`config.mk`:
```
export PLATFORM = asap7
export DESIGN_NAME = counter_run_ctrl
export DESIGN_NICKNAME = d
export VERILOG_FILES = /design/src/rtl/counter_run_ctrl_pkg.sv /design/src/rtl/counter_run_ctrl_key_debounce.sv /design/src/rtl/counter_run_ctrl.sv
export SDC_FILE = /design/constraint.sdc
export NUM_CORES = 1
export LEC_CHECK = 0
export BUFFER_PORTS_ARGS = -buffer_cell BUFx2_ASAP7_75t_R
export CAP_MARGIN = 15
export CELL_PAD_IN_SITES_DETAIL_PLACEMENT = 0
export CELL_PAD_IN_SITES_GLOBAL_PLACEMENT = 1
export CORE_MARGIN = 1.5
export CORE_UTILIZATION = 49
export CORNER = BC
export DETAILED_ROUTE_END_ITERATION = 7
export PLACE_DENSITY_LB_ADDON = 0.1
export SLEW_MARGIN = 25
export SYNTH_ARGS = -nofsm -noshare
export SYNTH_HDL_FRONTEND = slang
export SYNTH_SLANG_ARGS = --single-unit
```
`constraint.sdc`:
```
# times in ps, capacitances in fF
create_clock -name clk -period 290 [get_ports clk]
set_input_delay 14.5 -clock clk [delete_from_list [all_inputs] [get_ports clk]]
set_output_delay 14.5 -clock clk [all_outputs]
set_load 2 [all_outputs]
```
`src/rtl/counter_run_ctrl_pkg.sv`:
```
// Shared definitions for the counter run controller: FSM encodings,
// default timing constants and the saturating step-tally helper.
package counter_run_ctrl_pkg;

    typedef enum logic [1:0] {
        ST_IDLE = 2'd0,
        ST_LOAD = 2'd1,
        ST_RUN  = 2'd2,
        ST_HALT = 2'd3
    } run_state_t;

    localparam int DEF_TICK_DIV   = 50000000;
    localparam int DEF_DEB_CYCLES = 500000;

    localparam logic [7:0] STEPS_MAX = 8'd255;

    // Step tally increment that sticks at the top instead of wrapping.
    function automatic logic [7:0] sat_inc(input logic [7:0] value);
        return (value == STEPS_MAX) ? value : value + 8'd1;
    endfunction

endpackage

```
`src/rtl/counter_run_ctrl_key_debounce.sv`:
```
// Pushbutton conditioner: two-flop synchronizer, stable-level debounce and a
// single-cycle press pulse on each accepted released-to-pressed transition.
module key_debounce #(
    parameter int DEB_CYCLES = 500000
) (
    input  logic clk,
    input  logic reset,
    input  logic key_n,
    output logic press
);

    localparam int CW = $clog2(DEB_CYCLES + 1);
    localparam logic [CW-1:0] CNT_LAST = CW'(DEB_CYCLES - 1);

    logic          sync1;
    logic          sync2;
    logic          level;
    logic [CW-1:0] stable_cnt;

    // Bring the asynchronous key into the clk domain; idle level is released (1).
    always_ff @(posedge clk) begin
        if (reset) begin
            sync1 <= 1'b1;
            sync2 <= 1'b1;
        end else begin
            sync1 <= key_n;
            sync2 <= sync1;
        end
    end

    // Accept a new level only after DEB_CYCLES consecutive differing samples.
    always_ff @(posedge clk) begin
        if (reset) begin
            level      <= 1'b1;
            stable_cnt <= '0;
            press      <= 1'b0;
        end else begin
            press <= 1'b0;
            if (sync2 == level) begin
                stable_cnt <= '0;
            end else if (stable_cnt == CNT_LAST) begin
                level      <= sync2;
                stable_cnt <= '0;
                press      <= ~sync2;
            end else begin
                stable_cnt <= stable_cnt + CW'(1);
            end
        end
    end

endmodule

```
`src/rtl/counter_run_ctrl.sv`:
```
// Sequencing controller for the 3-bit custom-sequence counter: debounces the
// board keys and issues load/step strobes for single-step, free-run and
// stop-on-match operation, keeping a saturating tally of issued steps.
module counter_run_ctrl
    import counter_run_ctrl_pkg::*;
#(
    parameter int TICK_DIV   = DEF_TICK_DIV,
    parameter int DEB_CYCLES = DEF_DEB_CYCLES
) (
    input  logic       clk,
    input  logic       reset,
    input  logic       key_load_n,
    input  logic       key_step_n,
    input  logic       key_run_n,
    input  logic [2:0] sw_load_val,
    input  logic [2:0] sw_stop_val,
    input  logic       sw_stop_en,
    input  logic [2:0] cnt_q,
    output logic       cnt_load,
    output logic [2:0] cnt_load_val,
    output logic       cnt_step,
    output logic [7:0] steps,
    output logic       running,
    output logic       match,
    output logic [1:0] state
);

    localparam int PW = $clog2(TICK_DIV);
    localparam logic [PW-1:0] PRESC_LAST = PW'(TICK_DIV - 1);

    logic          load_ev;
    logic          run_ev;
    logic          step_ev;

    run_state_t    state_q;
    run_state_t    state_d;
    logic [PW-1:0] presc;
    logic [PW-1:0] presc_d;
    logic          step_pending;
    logic          pending_d;
    logic          load_d;
    logic          step_d;
    logic [2:0]    load_val_d;
    logic [7:0]    steps_d;
    logic          tick;
    logic          stop_hit;

    key_debounce #(.DEB_CYCLES(DEB_CYCLES)) u_deb_load (
        .clk   (clk),
        .reset (reset),
        .key_n (key_load_n),
        .press (load_ev)
    );

    key_debounce #(.DEB_CYCLES(DEB_CYCLES)) u_deb_run (
        .clk   (clk),
        .reset (reset),
        .key_n (key_run_n),
        .press (run_ev)
    );

    key_debounce #(.DEB_CYCLES(DEB_CYCLES)) u_deb_step (
        .clk   (clk),
        .reset (reset),
        .key_n (key_step_n),
        .press (step_ev)
    );

    // step_pending is raised the cycle after a free-run strobe, which is when
    // the datapath's cnt_q first shows the stepped value.
    assign tick     = (presc == PRESC_LAST);
    assign stop_hit = step_pending && sw_stop_en && (cnt_q == sw_stop_val);
    assign state    = state_q;

    // Next-state and next-output decode; load beats run beats step.
    always_comb begin
        state_d    = state_q;
        load_d     = 1'b0;
        step_d     = 1'b0;
        load_val_d = cnt_load_val;
        steps_d    = steps;
        presc_d    = '0;
        pending_d  = 1'b0;

        case (state_q)
            ST_IDLE: begin
                if (load_ev) begin
                    state_d = ST_LOAD;
                end else if (run_ev) begin
                    state_d = ST_RUN;
                end else if (step_ev) begin
                    step_d = 1'b1;
                end
            end
            ST_LOAD: begin
                state_d = ST_IDLE;
            end
            ST_RUN: begin
                if (load_ev) begin
                    state_d = ST_LOAD;
                end else if (run_ev) begin
                    state_d = ST_IDLE;
                end else if (stop_hit) begin
                    state_d = ST_HALT;
                end else begin
                    pending_d = cnt_step;
                    if (tick) begin
                        step_d = 1'b1;
                    end else begin
                        presc_d = presc + PW'(1);
                    end
                end
            end
            ST_HALT: begin
                if (load_ev) begin
                    state_d = ST_LOAD;
                end else if (run_ev) begin
                    state_d = ST_RUN;
                end else if (step_ev) begin
                    step_d = 1'b1;
                end
            end
            default: begin
                state_d = ST_IDLE;
            end
        endcase

        if (state_d == ST_LOAD) begin
            load_d     = 1'b1;
            load_val_d = sw_load_val;
            steps_d    = '0;
        end

        if (step_d) begin
            steps_d = sat_inc(steps);
        end
    end

    // State register and registered outputs, all cleared by reset.
    always_ff @(posedge clk) begin
        if (reset) begin
            state_q      <= ST_IDLE;
            presc        <= '0;
            step_pending <= 1'b0;
            cnt_load     <= 1'b0;
            cnt_load_val <= '0;
            cnt_step     <= 1'b0;
            steps        <= '0;
            running      <= 1'b0;
            match        <= 1'b0;
        end else begin
            state_q      <= state_d;
            presc        <= presc_d;
            step_pending <= pending_d;
            cnt_load     <= load_d;
            cnt_load_val <= load_val_d;
            cnt_step     <= step_d;
            steps        <= steps_d;
            running      <= (state_d == ST_RUN);
            match        <= (state_d == ST_HALT);
        end
    end

endmodule

```
`asap7_excerpts/config.mk`:
```
# From asap7/config.mk (excerpt)
# The design's config.mk overrides what is set with ?=.
export DONT_USE_CELLS          = *x1p*_ASAP7* *xp*_ASAP7*
export DONT_USE_CELLS          += SDF* ICG*
export PLACE_DENSITY ?= 0.60
export MIN_ROUTING_LAYER       ?= M2
export MIN_CLK_ROUTING_LAYER   ?= M4
export MAX_ROUTING_LAYER       ?= M7
```
`asap7_excerpts/tech.lef`:
```
# From asap7/lef/asap7_tech_1x_201209.lef (excerpt)
LAYER M1
  TYPE ROUTING ;
  DIRECTION VERTICAL ;
  PITCH 0.036 ;
  WIDTH 0.018 ;
END M1
LAYER M2
  TYPE ROUTING ;
  DIRECTION HORIZONTAL ;
  WIDTH 0.018 ;
  PITCH 0.045 0.036 ;
END M2
LAYER M3
  TYPE ROUTING ;
  DIRECTION VERTICAL ;
  PITCH 0.036 ;
  WIDTH 0.018 ;
END M3
LAYER M4
  TYPE ROUTING ;
  DIRECTION HORIZONTAL ;
  PITCH 0.048 ;
  WIDTH 0.024 ;
END M4
LAYER M5
  TYPE ROUTING ;
  DIRECTION VERTICAL ;
  PITCH 0.048 ;
  WIDTH 0.024 ;
END M5
LAYER M6
  TYPE ROUTING ;
  DIRECTION HORIZONTAL ;
  PITCH 0.064 ;
  WIDTH 0.032 ;
END M6
LAYER M7
  TYPE ROUTING ;
  DIRECTION VERTICAL ;
  PITCH 0.064 ;
  WIDTH 0.032 ;
  TYPE ROUTING ;
  DIRECTION VERTICAL ;
END M7
# From asap7/lef/asap7sc7p5t_28_R_1x_220121a.lef (excerpt)
SITE asap7sc7p5t
  CLASS CORE ;
  SIZE 0.054 BY 0.270 ;
END asap7sc7p5t
```
`asap7_excerpts/setRC.tcl`:
```
# From asap7/setRC.tcl (excerpt)
# Resistance in kohm and capacitance in fF, per um of wire. Final timing uses extracted values instead.
set_layer_rc -layer M2 -resistance 4.62311E-02 -capacitance 1.84542E-01
set_layer_rc -layer M3 -resistance 3.63251E-02 -capacitance 1.53955E-01
set_layer_rc -layer M4 -resistance 2.03083E-02 -capacitance 1.89434E-01
set_layer_rc -layer M5 -resistance 1.93005E-02 -capacitance 1.71593E-01
set_layer_rc -layer M6 -resistance 1.18619E-02 -capacitance 1.76146E-01
set_layer_rc -layer M7 -resistance 1.25311E-02 -capacitance 1.47030E-01
set_wire_rc -signal -resistance 3.23151E-02 -capacitance 1.73323E-01
set_wire_rc -clock -resistance 5.13971E-02 -capacitance 1.44549E-01
```
`asap7_excerpts/cells.lib`:
```
/* Parts of the Liberty data used for synthesis and timing (excerpt, values as in the source).
   Cells: for some kinds of gate, the type with the most total area after synthesis of run 1. It
   also covers part of the worst setup path after synthesis of run 1. Delay tables are given for
   some arcs of that path, cut to the rows and columns near its slews and loads. The other tables
   are samples, cut to their first index points. Units and nominal conditions, the same in each
   file, are given once. Everything else is left out. */
/* asap7/lib/NLDM/asap7sc7p5t_INVBUF_RVT_FF_nldm_220122.lib.gz */
library (asap7sc7p5t_INVBUF_RVT_FF_nldm_211120) {
  delay_model : table_lookup;
  capacitive_load_unit (1,ff);
  leakage_power_unit : "1pW";
  time_unit : "1ps";
  voltage_unit : "1V";
  input_threshold_pct_fall : 50;
  input_threshold_pct_rise : 50;
  nom_temperature : 0;
  nom_voltage : 0.77;
  output_threshold_pct_fall : 50;
  output_threshold_pct_rise : 50;
  slew_lower_threshold_pct_fall : 10;
  slew_lower_threshold_pct_rise : 10;
  slew_upper_threshold_pct_fall : 90;
  slew_upper_threshold_pct_rise : 90;
  operating_conditions (PVT_0P77V_0C) {
    process : 1;
    temperature : 0;
    voltage : 0.77;
  }
  lu_table_template (delay_template_7x7_x1) {
    variable_1 : input_net_transition;
    variable_2 : total_output_net_capacitance;
  }
  cell (BUFx3_ASAP7_75t_R) {
    area : 0.08748;
    pin (Y) {
      direction : output;
      function : "A";
      max_capacitance : 92.16;
      timing () {
        related_pin : "A";
        timing_sense : positive_unate;
        timing_type : combinational;
        cell_fall (delay_template_7x7_x1) {
          index_1 ("5, 10, 20");
          index_2 ("1.44, 2.88, 5.76");
          values ( \
            "12.1753, 13.7857, 16.5021", \
            "13.7892, 15.4008, 18.1104", \
            "16.8735, 18.4813, 21.196" \
          );
        }
      }
    }
    pin (A) {
      direction : input;
      capacitance : 0.693513;
    }
  }
}
/* asap7/lib/NLDM/asap7sc7p5t_SIMPLE_RVT_FF_nldm_211120.lib.gz */
library (asap7sc7p5t_SIMPLE_RVT_FF_nldm_250407) {
  lu_table_template (delay_template_7x7) {
    variable_1 : input_net_transition;
    variable_2 : total_output_net_capacitance;
  }
  power_lut_template (power_template_7x7) {
    variable_1 : input_transition_time;
    variable_2 : total_output_net_capacitance;
  }
  cell (AND3x1_ASAP7_75t_R) {
    area : 0.08748;
    cell_leakage_power : 64.4823;
    leakage_power () {
      value : 64.4823;
    }
    pin (Y) {
      direction : output;
      function : "(A * B * C)";
      max_capacitance : 46.08;
      internal_power () {
        related_pin : "C";
        rise_power (power_template_7x7) {
          index_1 ("5, 10");
          index_2 ("0.72, 1.44");
          values ( \
            "0.362125, 0.371959", \
            "0.351447, 0.361175" \
          );
        }
      }
    }
    pin (A) {
      direction : input;
      capacitance : 0.653322;
    }
    pin (B) {
      direction : input;
      capacitance : 0.612447;
    }
    pin (C) {
      direction : input;
      capacitance : 0.645417;
    }
  }
  cell (AND3x2_ASAP7_75t_R) {
    area : 0.10206;
    pin (Y) {
      direction : output;
      function : "(A * B * C)";
      max_capacitance : 92.16;
      timing () {
        related_pin : "C";
        timing_sense : positive_unate;
        timing_type : combinational;
        cell_rise (delay_template_7x7) {
          index_1 ("5, 10, 20");
          index_2 ("1.44, 2.88, 5.76");
          values ( \
            "20.8595, 23.7911, 28.6501", \
            "21.5565, 24.4839, 29.3456", \
            "22.8341, 25.763, 30.6164" \
          );
        }
      }
    }
    pin (A) {
      direction : input;
      capacitance : 0.654126;
    }
    pin (B) {
      direction : input;
      capacitance : 0.612335;
    }
    pin (C) {
      direction : input;
      capacitance : 0.645518;
    }
  }
  cell (NAND2x1_ASAP7_75t_R) {
    area : 0.08748;
    cell_leakage_power : 73.0228;
    leakage_power () {
      value : 73.0228;
    }
    pin (Y) {
      direction : output;
      function : "(!A) + (!B)";
      max_capacitance : 46.08;
      timing () {
        related_pin : "B";
        timing_sense : negative_unate;
        timing_type : combinational;
        cell_rise (delay_template_7x7) {
          index_1 ("5, 10, 20");
          index_2 ("0.72, 1.44, 2.88");
          values ( \
            "6.22961, 8.31209, 12.2772", \
            "7.80387, 9.91639, 13.8902", \
            "10.0462, 12.84, 17.2648" \
          );
        }
      }
    }
    pin (A) {
      direction : input;
      capacitance : 1.07898;
    }
    pin (B) {
      direction : input;
      capacitance : 1.08055;
    }
  }
  cell (OR3x1_ASAP7_75t_R) {
    area : 0.08748;
    cell_leakage_power : 72.8067;
    leakage_power () {
      value : 72.8067;
    }
    pin (Y) {
      direction : output;
      function : "(A) + (B) + (C)";
      max_capacitance : 46.08;
    }
    pin (A) {
      direction : input;
      capacitance : 0.653695;
    }
    pin (B) {
      direction : input;
      capacitance : 0.613187;
    }
    pin (C) {
      direction : input;
      capacitance : 0.646268;
    }
  }
  cell (OR5x1_ASAP7_75t_R) {
    area : 0.11664;
    pin (Y) {
      direction : output;
      function : "(A) + (B) + (C) + (D) + (E)";
      max_capacitance : 46.08;
      timing () {
        related_pin : "A";
        timing_sense : positive_unate;
        timing_type : combinational;
        cell_fall (delay_template_7x7) {
          index_1 ("20, 40");
          index_2 ("0.72, 1.44, 2.88");
          values ( \
            "28.3299, 31.511, 36.6507", \
            "33.325, 36.5633, 41.723" \
          );
        }
      }
      timing () {
        related_pin : "D";
        timing_sense : positive_unate;
        timing_type : combinational;
        cell_fall (delay_template_7x7) {
          index_1 ("20, 40");
          index_2 ("0.72, 1.44, 2.88");
          values ( \
            "33.6021, 36.7786, 41.9195", \
            "36.3921, 39.5975, 44.7668" \
          );
        }
      }
      timing () {
        related_pin : "E";
        timing_sense : positive_unate;
        timing_type : combinational;
        cell_fall (delay_template_7x7) {
          index_1 ("10, 20");
          index_2 ("1.44, 2.88, 5.76");
          values ( \
            "35.5111, 40.6736, 49.1681", \
            "36.968, 42.1233, 50.6051" \
          );
        }
      }
    }
    pin (A) {
      direction : input;
      capacitance : 0.56734;
    }
    pin (B) {
      direction : input;
      capacitance : 0.522478;
    }
    pin (C) {
      direction : input;
      capacitance : 0.520474;
    }
    pin (D) {
      direction : input;
      capacitance : 0.52088;
    }
    pin (E) {
      direction : input;
      capacitance : 0.561649;
    }
  }
}
/* asap7/lib/NLDM/asap7sc7p5t_SEQ_RVT_FF_nldm_220123.lib */
library (asap7sc7p5t_SEQ_RVT_FF_nldm_220123) {
  lu_table_template (delay_template_7x7) {
    variable_1 : input_net_transition;
    variable_2 : total_output_net_capacitance;
  }
  power_lut_template (passive_power_template_7x1) {
    variable_1 : input_transition_time;
  }
  cell (DFFHQNx1_ASAP7_75t_R) {
    area : 0.2916;
    leakage_power () {
      value : 150.698;
    }
    pin (QN) {
      direction : output;
      function : "IQN";
      max_capacitance : 46.08;
      timing () {
        related_pin : "CLK";
        timing_sense : non_unate;
        timing_type : rising_edge;
        cell_fall (delay_template_7x7) {
          index_1 ("5, 10");
          index_2 ("1.44, 2.88, 5.76");
          values ( \
            "35.789, 41.5655, 50.4255", \
            "37.3171, 43.095, 51.954" \
          );
        }
      }
    }
    pin (CLK) {
      direction : input;
      capacitance : 0.52201;
      internal_power () {
        when : "(!D * !QN)";
        fall_power (passive_power_template_7x1) {
          index_1 ("5, 10, 20");
          values ( \
            "0.729938, 0.724046, 0.718802" \
          );
        }
      }
    }
    pin (D) {
      direction : input;
      capacitance : 0.62135;
    }
    ff (IQN,IQNN) {
      clocked_on : "CLK";
      next_state : "!D";
    }
  }
}
```
# [The excerpt's cells in the synthesized netlist of run 1]
[synth_cells_by_type] lib_cell="DFFHQNx1" n=113 area_um2=32.951
[synth_cells_by_type] lib_cell="AND3x1" n=64 area_um2=5.599
[synth_cells_by_type] lib_cell="NAND2x1" n=58 area_um2=5.074
[synth_cells_by_type] lib_cell="OR3x1" n=33 area_um2=2.887
[synth_cells_by_type] lib_cell="OR5x1" n=11 area_um2=1.283
[synth_cells_by_type] lib_cell="BUFx3" n=2 area_um2=0.175
[synth_cells_by_type] lib_cell="AND3x2" n=1 area_um2=0.102
[synth_cells_by_type] lib_cell="types not in the excerpt (21)" n=232 area_um2=22.409
[synth_cells_by_type] lib_cell="all cells" n=514 area_um2=70.480

# [Worst setup path after synthesis of run 1, arc by arc]
# OpenSTA, ideal clock, no wires.
[synth_path_start] path_type="register to register" launch_clk_at_ps=0.0
[synth_arcs] lib_cell="DFFHQNx1" pins="CLK to QN" edge_in_out="rise to fall" input_transition_ps=0.0 load_cap_fF=3.99 arc_delay_ps=43.5 out_arrival_ps=43.5
[synth_arcs] lib_cell="OR5x1" pins="A to Y" edge_in_out="fall to fall" input_transition_ps=30.0 load_cap_fF=0.69 arc_delay_ps=30.7 out_arrival_ps=74.2
[synth_arcs] lib_cell="BUFx3" pins="A to Y" edge_in_out="fall to fall" input_transition_ps=11.3 load_cap_fF=5.42 arc_delay_ps=18.2 out_arrival_ps=92.4
[synth_arcs] lib_cell="OR4x2" pins="C to Y" edge_in_out="fall to fall" input_transition_ps=12.3 load_cap_fF=5.22 arc_delay_ps=40.0 out_arrival_ps=132.3
[synth_arcs] lib_cell="OR5x1" pins="D to Y" edge_in_out="fall to fall" input_transition_ps=22.1 load_cap_fF=0.69 arc_delay_ps=33.8 out_arrival_ps=166.1
[synth_arcs] lib_cell="BUFx3" pins="A to Y" edge_in_out="fall to fall" input_transition_ps=11.3 load_cap_fF=5.31 arc_delay_ps=18.1 out_arrival_ps=184.2
[synth_arcs] lib_cell="OR5x1" pins="E to Y" edge_in_out="fall to fall" input_transition_ps=12.1 load_cap_fF=1.68 arc_delay_ps=36.7 out_arrival_ps=220.9
[synth_arcs] lib_cell="NAND2x1" pins="B to Y" edge_in_out="fall to rise" input_transition_ps=16.8 load_cap_fF=0.65 arc_delay_ps=9.1 out_arrival_ps=229.9
[synth_arcs] lib_cell="AND3x2" pins="C to Y" edge_in_out="rise to rise" input_transition_ps=12.7 load_cap_fF=0.62 arc_delay_ps=20.2 out_arrival_ps=250.2
[synth_capture] arrival_ps=250.2 required_ps=274.8 path_slack_ps=24.6

==> impl_metrics.py, run 1 <==
metrics = {
    "run_status": {
        "status": "completed",
    },
    "finish": {
        "fillCellCount": 726,
        "final_nets": 594,
        "fin_area_um2": 81.40,
        "mostFrequentLayoutCell": "DFFHQNx1",
        "drive_gt1_share_pct": 30.80,
        "seq_area_um2": 32.95,
        "multiInputGateArea_um2": 34.67,
        "diodes": 0,
        "syn_to_final_growth_pct": 15.49,
        "layout_common_cells": "DFFHQNx1, AND3x1, NAND2x1",
    },
    "clock_network": {
        "clk_transition_reported_paths_ps": 10,
        "root_buffer": "BUFx4",
        "clock-sinks": 113,
        "h-tree-depth": 4,
        "cts_tree": "built",
        "clock_latency_ps": 62,
        "cts_buffers": 17,
        "clock_path_buffers": 2,
    },
    "synth": {
        "synth_cell_types": 28,
        "ys_top_cells_by_area": "DFFHQNx1, AND3x1, NAND2x1, OR3x1, XOR2x2",
        "synth_nets": 529,
        "synth.largest_area_cell": "DFFHQNx1",
        "synth_cells": 514,
        "ys_seq_elements": 113,
        "yosys.area_share.adder_pct": 0,
        "synth-simple-area-share_pct": 35.97,
        "syn-cell-area_um2": 70.48,
        "synth_comb_area_leader": "simple AND/OR/NAND/NOR gates",
        "synth_top_area_share_pct": 46.75,
        "synth_xor_area_share_pct": 6.372,
        "ys_seq_area_share_pct": 46.75,
        "synth.avg_cell_area_um2": 0.1371,
        "ys.flop_type": "DFFHQNx1",
        "synth_compound_area_share_pct": 6.847,
        "yosys_warnings": 1,
        "async_flop_share_pct": 0,
    },
    "floorplan": {
        "start_util_pct": 50.87,
        "ioPinCount": 32,
        "core_um2": 138.6,
        "fp.dieW_um": 14.99,
        "dieArea_um2": 224.8,
        "num_rows": 43,
        "die_h_um": 14.99,
    },
    "detailed_routing": {
        "drt-wirelength-per-cell_um": 1.623,
        "via_per_inst": 6.557,
        "m2_length_um": 476,
        "routed-via-count": 4439,
        "finalWirelength_um": 1099,
        "postRouteAntennaNets": 0,
        "dr_wl_m4_um": 65,
        "route.m3.wl_um": 528,
        "detail_route.iter0.violations": 76,
        "drcViolationCount": 0,
        "drt_pass1_iterations": 2,
    },
    "worst_setup_path": {
        "r2r-end": "presc[22]",
        "worst-setup-path-type": "reg2reg",
        "worst-endpoint-arrival_ps": 311,
        "r2r_start": "presc[0]",
        "startpoint": "presc[0]",
        "endpoint_kind": "flip-flop",
        "cp.required_ps": 341,
        "worstRegToRegCells": 6,
        "rrSetupSlack_ps": 30,
        "worstPathMaxFanout": 8,
        "critPathLaunchType": "flip-flop",
    },
    "sta": {
        "rsz0062_at_grt": "false",
        "maxSlewViolCount": 0,
        "period_minus_slack_ps": 260.5,
        "period_share_pct": 89.82,
        "max_slew_margin_pct": 70.27,
        "setup_viol": 0,
        "worst_pin_slew_ps": 95.15,
        "finalSetupTns_ps": 0,
        "hold_viol": 0,
        "max_freq_mhz": 3839,
        "fin_skew_ps": 4.383,
    },
    "placement": {
        "portBuffers": 31,
        "dpl_cell_area_um2": 74.71,
        "gp_congestion": 0.5286,
        "dp_hpwl_um": 765.5,
    },
    "power": {
        "irDropWorstVdd_mv": 6.090,
        "p_leak_nw": 51.16,
        "cellPowerDensity_nw_per_um2": 15980,
    },
    "global_route": {
        "grt_max_degree": 24,
        "grt_pass1_wl_um": 1846,
        "grt_use_total_pct": 6.205,
        "overflow": 0,
        "grt_pass1_vias": 4239,
    },
    "job": {
        "max_cap_viol_count": 0,
    },
    "hold_path": {
        "min_path_cells": 5,
        "hold_path.class": "in2reg",
        "min-delay-start": "key_run_n",
        "holdPathEnd": "u_deb_run.sync1",
    },
}
## stage by stage
| step | power (mW) | hold WS [ps] | instances | worst slack, ps | utilization (%) |
|---|---|---|---|---|---|
| global placement | 0.6287 | 30.50 | 623 | 29.81 | 53.92 |
| floorplan | 0.6236 | 19.05 | 514 | 24.63 | - |
| finish | 1.301 | 3.012 | 677 | 29.53 | 58.75 |
| detailed placement | 0.6289 | 30.70 | 623 | 26.51 | 53.92 |
| CTS | 1.311 | 0.3521 | 675 | 29.97 | 58.64 |
| global route | 1.330 | 0.1903 | 677 | 25.08 | 58.75 |
## how the worst max path moves through the flow
stage	slack, ps	end	cells after the start
after floorplan	25	presc[22]	8
after global placement	30	presc[22]	6
after detailed placement	27	presc[22]	6
after CTS	30	presc[22]	6
after global routing	25	presc[22]	6
final	30	presc[22]	6
## per-layer routing
metal	global-route usage (%)	share of wire, %
M7	0	0
M5	2.074	2.5
M2	13.39	43
M3	11.87	48
M6	0	0
M4	3.045	5.9
## worst max-delay path, cell delays in order, from the launching register on
cell      delay (ps)
DFFHQNx1          48
OR5x1             36
OR4x2             42
OR5x1             53
OR5x1             41
NAND2x1           10
AND3x2            21
## timing repair
item                                    in CTS  in global routing
hold endpoints to repair                    17                  2
endpoints found under the setup margin       0                  0
setup buffers                                0                  0
gates resized for setup                      0                  0
hold buffers                                21                  2
## state kept, by name, summed over array words and instances, names as in the netlist, 2 cells and up
register and count:
cnt_load_val 3, u_deb_step.stable_cnt 19, presc 26, u_deb_run.stable_cnt 19
steps 8, u_deb_load.stable_cnt 19, state 2
## report_power, final
group	leakage, nW	switching, mW	internal (mW)
Combinational	28.3	0.0107	0.0138
Sequential	18.3	0.00181	0.591
Clock	4.50	0.238	0.446
Total	51.2	0.250	1.05
## cells in the mapped netlist (13+ instances only)
| cell | instances |
|---|---|
| NAND2x1 | 58 |
| XNOR2x2 | 13 |
| OAI21x1 | 15 |
| NOR2x1 | 15 |
| OR2x2 | 23 |
| AND2x2 | 21 |
| XOR2x2 | 15 |
| OR3x1 | 33 |
| INVx1 | 43 |
| AND4x1 | 20 |
| AND3x1 | 64 |
| DFFHQNx1 | 113 |
## area by class of cell
type,instances,area share [%]
multi-input combinational,345,42.59
sequential,113,40.48
clock buffer,29,5.982
timing repair buffer,59,5.373
tap,86,3.081
inverter,43,2.311
clock inverter,2,0.1791
## cell families after synthesis
| group | after synthesis |
|---|---|
| AOI/OAI and AO/OA | 44 |
| xor gates and xnor gates | 28 |
| buffers and inverters | 56 |
| DFF | 113 |
| and+or+nand+nor | 273 |
Power figures use the tool's default switching activity.
==> run 2, diff against run 1 <==
BUFFER_PORTS_ARGS = default   (was -buffer_cell BUFx2_ASAP7_75t_R)
CORE_UTILIZATION = 51   (was 49)
DONT_BUFFER_PORTS = 1   (was default)
SETUP_SLACK_MARGIN = 30.0   (was default)
==> impl_metrics.py, run 2 (synthesized netlist as in run 1, its figures left out) <==
metrics = {
    "detailed_routing": {
        "finalWirelength_um": 1107,
        "drt_pass1_iterations": 3,
        "maxUsedRoutingLayer": "M5",
        "dr_wl_m4_um": 65,
        "via_per_inst": 6.834,
        "routed-via-count": 4483,
        "route.m3.wl_um": 521,
        "detail_route.iter0.violations": 99,
        "m2_length_um": 482,
        "postRouteAntennaNets": 0,
        "drcViolationCount": 0,
        "drt-wirelength-per-cell_um": 1.688,
    },
    "global_route": {
        "grt_pass1_wl_um": 1883,
        "grt_pass1_vias": 4328,
        "grt_use_total_pct": 6.591,
        "overflow": 0,
        "grt_max_degree": 24,
    },
    "placement": {
        "portBuffers": 0,
        "dp_hpwl_um": 738.7,
        "gp_congestion": 0.5104,
        "dpl_cell_area_um2": 72.54,
    },
    "clock_network": {
        "clock_latency_ps": 63,
        "cts_buffers": 17,
        "h-tree-depth": 4,
        "cts_tree": "built",
        "clock_path_buffers": 2,
        "clock-sinks": 113,
        "root_buffer": "BUFx4",
        "clk_transition_reported_paths_ps": 10,
    },
    "finish": {
        "layout_common_cells": "DFFHQNx1, AND3x1, NAND2x1",
        "largest-register": "presc",
        "largest_reg_flops": 26,
        "syn_to_final_growth_pct": 13.84,
        "multiInputGateArea_um2": 34.69,
        "fin_area_um2": 80.23,
        "fillCellCount": 687,
        "final_nets": 573,
        "drive_gt1_share_pct": 28.60,
        "diodes": 0,
        "seq_area_um2": 32.97,
        "mostFrequentLayoutCell": "DFFHQNx1",
    },
    "power": {
        "irDropWorstVdd_mv": 6.603,
        "cellPowerDensity_nw_per_um2": 16630,
        "p_leak_nw": 50.67,
        "fin_total_pwr_mw": 1.334,
    },
    "worst_setup_path": {
        "worst-endpoint-arrival_ps": 306,
        "critPathLaunchType": "flip-flop",
        "endpoint_kind": "flip-flop",
        "worst-setup-path-type": "reg2reg",
        "worstPathMaxFanout": 8,
        "rrSetupSlack_ps": 35,
        "cp.required_ps": 340,
    },
    "hold_path": {
        "hold_path.class": "in2reg",
    },
    "sta": {
        "finalSetupTns_ps": 0,
        "max_slew_margin_pct": 70.19,
        "setup_viol": 0,
        "period_minus_slack_ps": 255.3,
        "max_freq_mhz": 3917,
        "fin_skew_ps": 5.705,
        "rsz0062_at_grt": "false",
        "worst_pin_slew_ps": 95.38,
        "period_share_pct": 88.04,
        "hold_viol": 0,
        "maxSlewViolCount": 0,
    },
    "job": {
        "max_cap_viol_count": 0,
    },
    "floorplan": {
        "ioPinCount": 32,
        "num_rows": 43,
        "fp.dieW_um": 14.76,
        "dieArea_um2": 217.7,
        "die_h_um": 14.76,
        "core_um2": 136.0,
        "start_util_pct": 51.81,
    },
    "run_status": {
        "status": "completed",
    },
}
[run 2: where the power goes]
part           switching [mW]  internal (mW)  total (mW)
logic                 0.00997         0.0115      0.0215
clock network           0.238          0.482       0.719
registers             0.00183          0.591       0.593
total                   0.249           1.08        1.33
[run 2: routing by layer]
| metal | GRT usage, % | up-vias |
|---|---|---|
| M1 | - | 1866 |
| M2 | 14.49 | 2433 |
| M3 | 13.05 | 141 |
| M4 | 2.233 | 43 |
| M5 | 2.415 | 0 |
| M6 | 0 | 0 |
| M7 | 0 | - |
[run 2: metrics by stage]
stage          std cells  util [%]  setup slack (ps)  hold slack (ps)
6_report             656     58.98             34.68           0.2980
3_3_place_gp         593     53.32             29.92            16.53
4_1_cts              653     58.77             31.85            1.442
2_1_floorplan        514         -             24.65            19.05
3_5_place_dp         593     53.32             27.34            16.92
5_1_grt              656     58.98             29.64           0.3524
[run 2: path summary, 6_finish.rpt]
| check | start | endpoint | depth (start not counted) |
|---|---|---|---|
| setup / recovery | presc[0] | presc[22] | 6 |
| setup reg to reg | presc[0] | presc[22] | 6 |
| hold / removal | reset | u_deb_load.level | 3 |
| hold reg to reg | u_deb_step.sync1 | u_deb_step.sync2 | 1 |
[run 2: what timing repair did]
item,4_1_cts,5_1_grt
hold endpoints to repair,70,0
hold buffers,29,0
gates resized for setup,1,1
pin swaps,0,1
setup endpoints to repair,1,2
setup buffers,0,3
[run 2: area by class of cell]
class	instances	area share, %
Clock buffer	30	6.506
Clock inverter	1	0.09086
Timing Repair Buffer	38	3.616
Tap cell	86	3.126
Multi-Input combinational cell	345	43.23
Inverter	43	2.344
Sequential cell	113	41.09
[run 2: worst max-delay path, stage by stage (launching register included)]
cell      delay, ps
DFFHQNx2         49
OR5x1            34
OR4x2            41
OR5x2            49
OR5x1            39
NAND2x1          10
AND3x2           21
==> run 3, diff against run 2 <==
GPL_TIMING_DRIVEN = 0   (was default)
RECOVER_POWER = 100   (was default)
REMOVE_ABC_BUFFERS = 1   (was default)
==> impl_metrics.py, run 3 (synthesized netlist as in run 1, its figures left out) <==
metrics = {
    "sta": {
        "fin_skew_ps": 3.689,
        "period_minus_slack_ps": 259.6,
        "setup_viol": 0,
        "hold_viol": 0,
        "rsz0062_at_grt": "false",
        "worst_pin_slew_ps": 131.9,
        "max_slew_margin_pct": 58.77,
        "max_freq_mhz": 3853,
        "maxSlewViolCount": 0,
        "period_share_pct": 89.50,
        "finalSetupTns_ps": 0,
    },
    "worst_setup_path": {
        "endpoint_kind": "flip-flop",
        "crit_chain": "OR5x2 > OR4x1 > OR5x1 > OR3x1 > XOR2x2 > AND2x2",
        "cp.required_ps": 340,
        "critPathLaunchType": "flip-flop",
        "r2r-end": "presc[25]",
        "worst-setup-path-type": "reg2reg",
        "worstRegToRegCells": 6,
        "r2r_start": "presc[3]",
        "worst-endpoint-arrival_ps": 310,
        "max_stage_delay_ps": 52,
        "worstPathMaxFanout": 8,
        "rrSetupSlack_ps": 30,
        "cpMaxStageDelayCell": "OR5x1",
    },
    "clock_network": {
        "root_buffer": "BUFx4",
        "clock_path_buffers": 2,
        "clock-sinks": 113,
        "cts_tree": "built",
        "cts_buffers": 17,
        "clk_transition_reported_paths_ps": 10,
        "h-tree-depth": 4,
        "clock_latency_ps": 60,
    },
    "detailed_routing": {
        "route.m3.wl_um": 562,
        "drcViolationCount": 0,
        "drt_pass1_iterations": 3,
        "detail_route.iter0.violations": 134,
        "via_per_inst": 6.819,
        "finalWirelength_um": 1102,
        "maxUsedRoutingLayer": "M5",
        "drt-wirelength-per-cell_um": 1.672,
        "routed-via-count": 4494,
        "postRouteAntennaNets": 0,
        "m2_length_um": 433,
        "dr_wl_m4_um": 50,
    },
    "finish": {
        "drive_gt1_share_pct": 28.62,
        "diodes": 0,
        "fillCellCount": 691,
        "final_core_util_pct": 59.88,
        "syn_to_final_growth_pct": 15.58,
        "mostFrequentLayoutCell": "DFFHQNx1",
        "largest_reg_flops": 26,
        "final_nets": 576,
        "largest-register": "presc",
        "layout_common_cells": "DFFHQNx1, AND3x1, NAND2x1",
        "instances_no_fill": 659,
    },
    "floorplan": {
        "fp.dieW_um": 14.76,
        "die_h_um": 14.76,
        "ioPinCount": 32,
        "start_util_pct": 51.81,
        "dieArea_um2": 217.7,
        "core_um2": 136.0,
        "num_rows": 43,
    },
    "global_route": {
        "grt_max_degree": 25,
        "overflow": 0,
        "grt_use_total_pct": 6.409,
        "grt_pass1_wl_um": 1826,
        "grt_pass1_vias": 4287,
    },
    "placement": {
        "gp_congestion": 0.5192,
        "dp_hpwl_um": 738.4,
        "place_inst": 587,
        "portBuffers": 0,
    },
    "hold_path": {
        "hold_path.class": "in2reg",
        "holdPathEnd": "state[0]",
        "min-delay-start": "reset",
        "min_path_cells": 3,
    },
    "power": {
        "irDropWorstVdd_mv": 6.783,
        "cellPowerDensity_nw_per_um2": 18000,
        "p_leak_nw": 52.27,
        "fin_total_pwr_mw": 1.466,
    },
    "run_status": {
        "status": "completed",
    },
    "job": {
        "max_cap_viol_count": 0,
    },
}
run 3: worst max-delay path, delay by kind of cell (launching register included):
kind | cells | cell delay, ps
flip-flops | 1 | 41
XOR/XNOR | 1 | 26
AND/OR/NAND/NOR | 5 | 181
run 3: worst max-delay path by stage:
stage,slack (ps),from,end
finish,30,presc[3],presc[25]
global route,24,presc[3],presc[23]
CTS,30,presc[3],presc[22]
detailed placement,8,presc[0],presc[22]
global placement,9,presc[0],presc[22]
floorplan,22,presc[0],presc[22]
run 3: area by class of cell:
cell class | instances | area [µm²] | share of cell area (%)
clock buffer | 28 | 6.124 | 7.517
clock inverter | 3 | 0.2187 | 0.2685
inverter | 43 | 1.881 | 2.309
multi-input combinational | 345 | 34.67 | 42.56
sequential | 113 | 32.95 | 40.45
tap | 86 | 2.508 | 3.079
timing repair buffer | 41 | 3.106 | 3.812
run 3: repair_timing:
| item | CTS | global route |
|---|---|---|
| setup buffers | 7 | 5 |
| endpoints found under the setup margin | 8 | 6 |
| resized for setup | 3 | 1 |
| hold buffers | 29 | 0 |
| endpoints found under the hold margin | 67 | 0 |
| pin swaps | 5 | 5 |
run 3: layer usage:
layer  vias to the layer above  GRT usage, %
M4                          49         2.141
M3                         132         13.63
M5                           0         2.492
M7                           -             0
M6                           0             0
M2                        2441         12.88
M1                        1872             -
run 3: stage by stage:
stage,hold slack (ps),area [µm²],worst slack (ps)
2_1_floorplan,10.82,69.50,22.40
3_3_place_gp,14.16,72.01,9.137
3_5_place_dp,14.11,72.01,8.295
4_1_cts,0.4934,81.12,29.86
5_1_grt,0.2914,81.46,23.67
6_report,1.482,81.46,30.45
run 3: where the power goes:
part	switching, mW	internal [mW]
clock network	0.256	0.596
registers	0.00165	0.591
logic	0.00994	0.0115
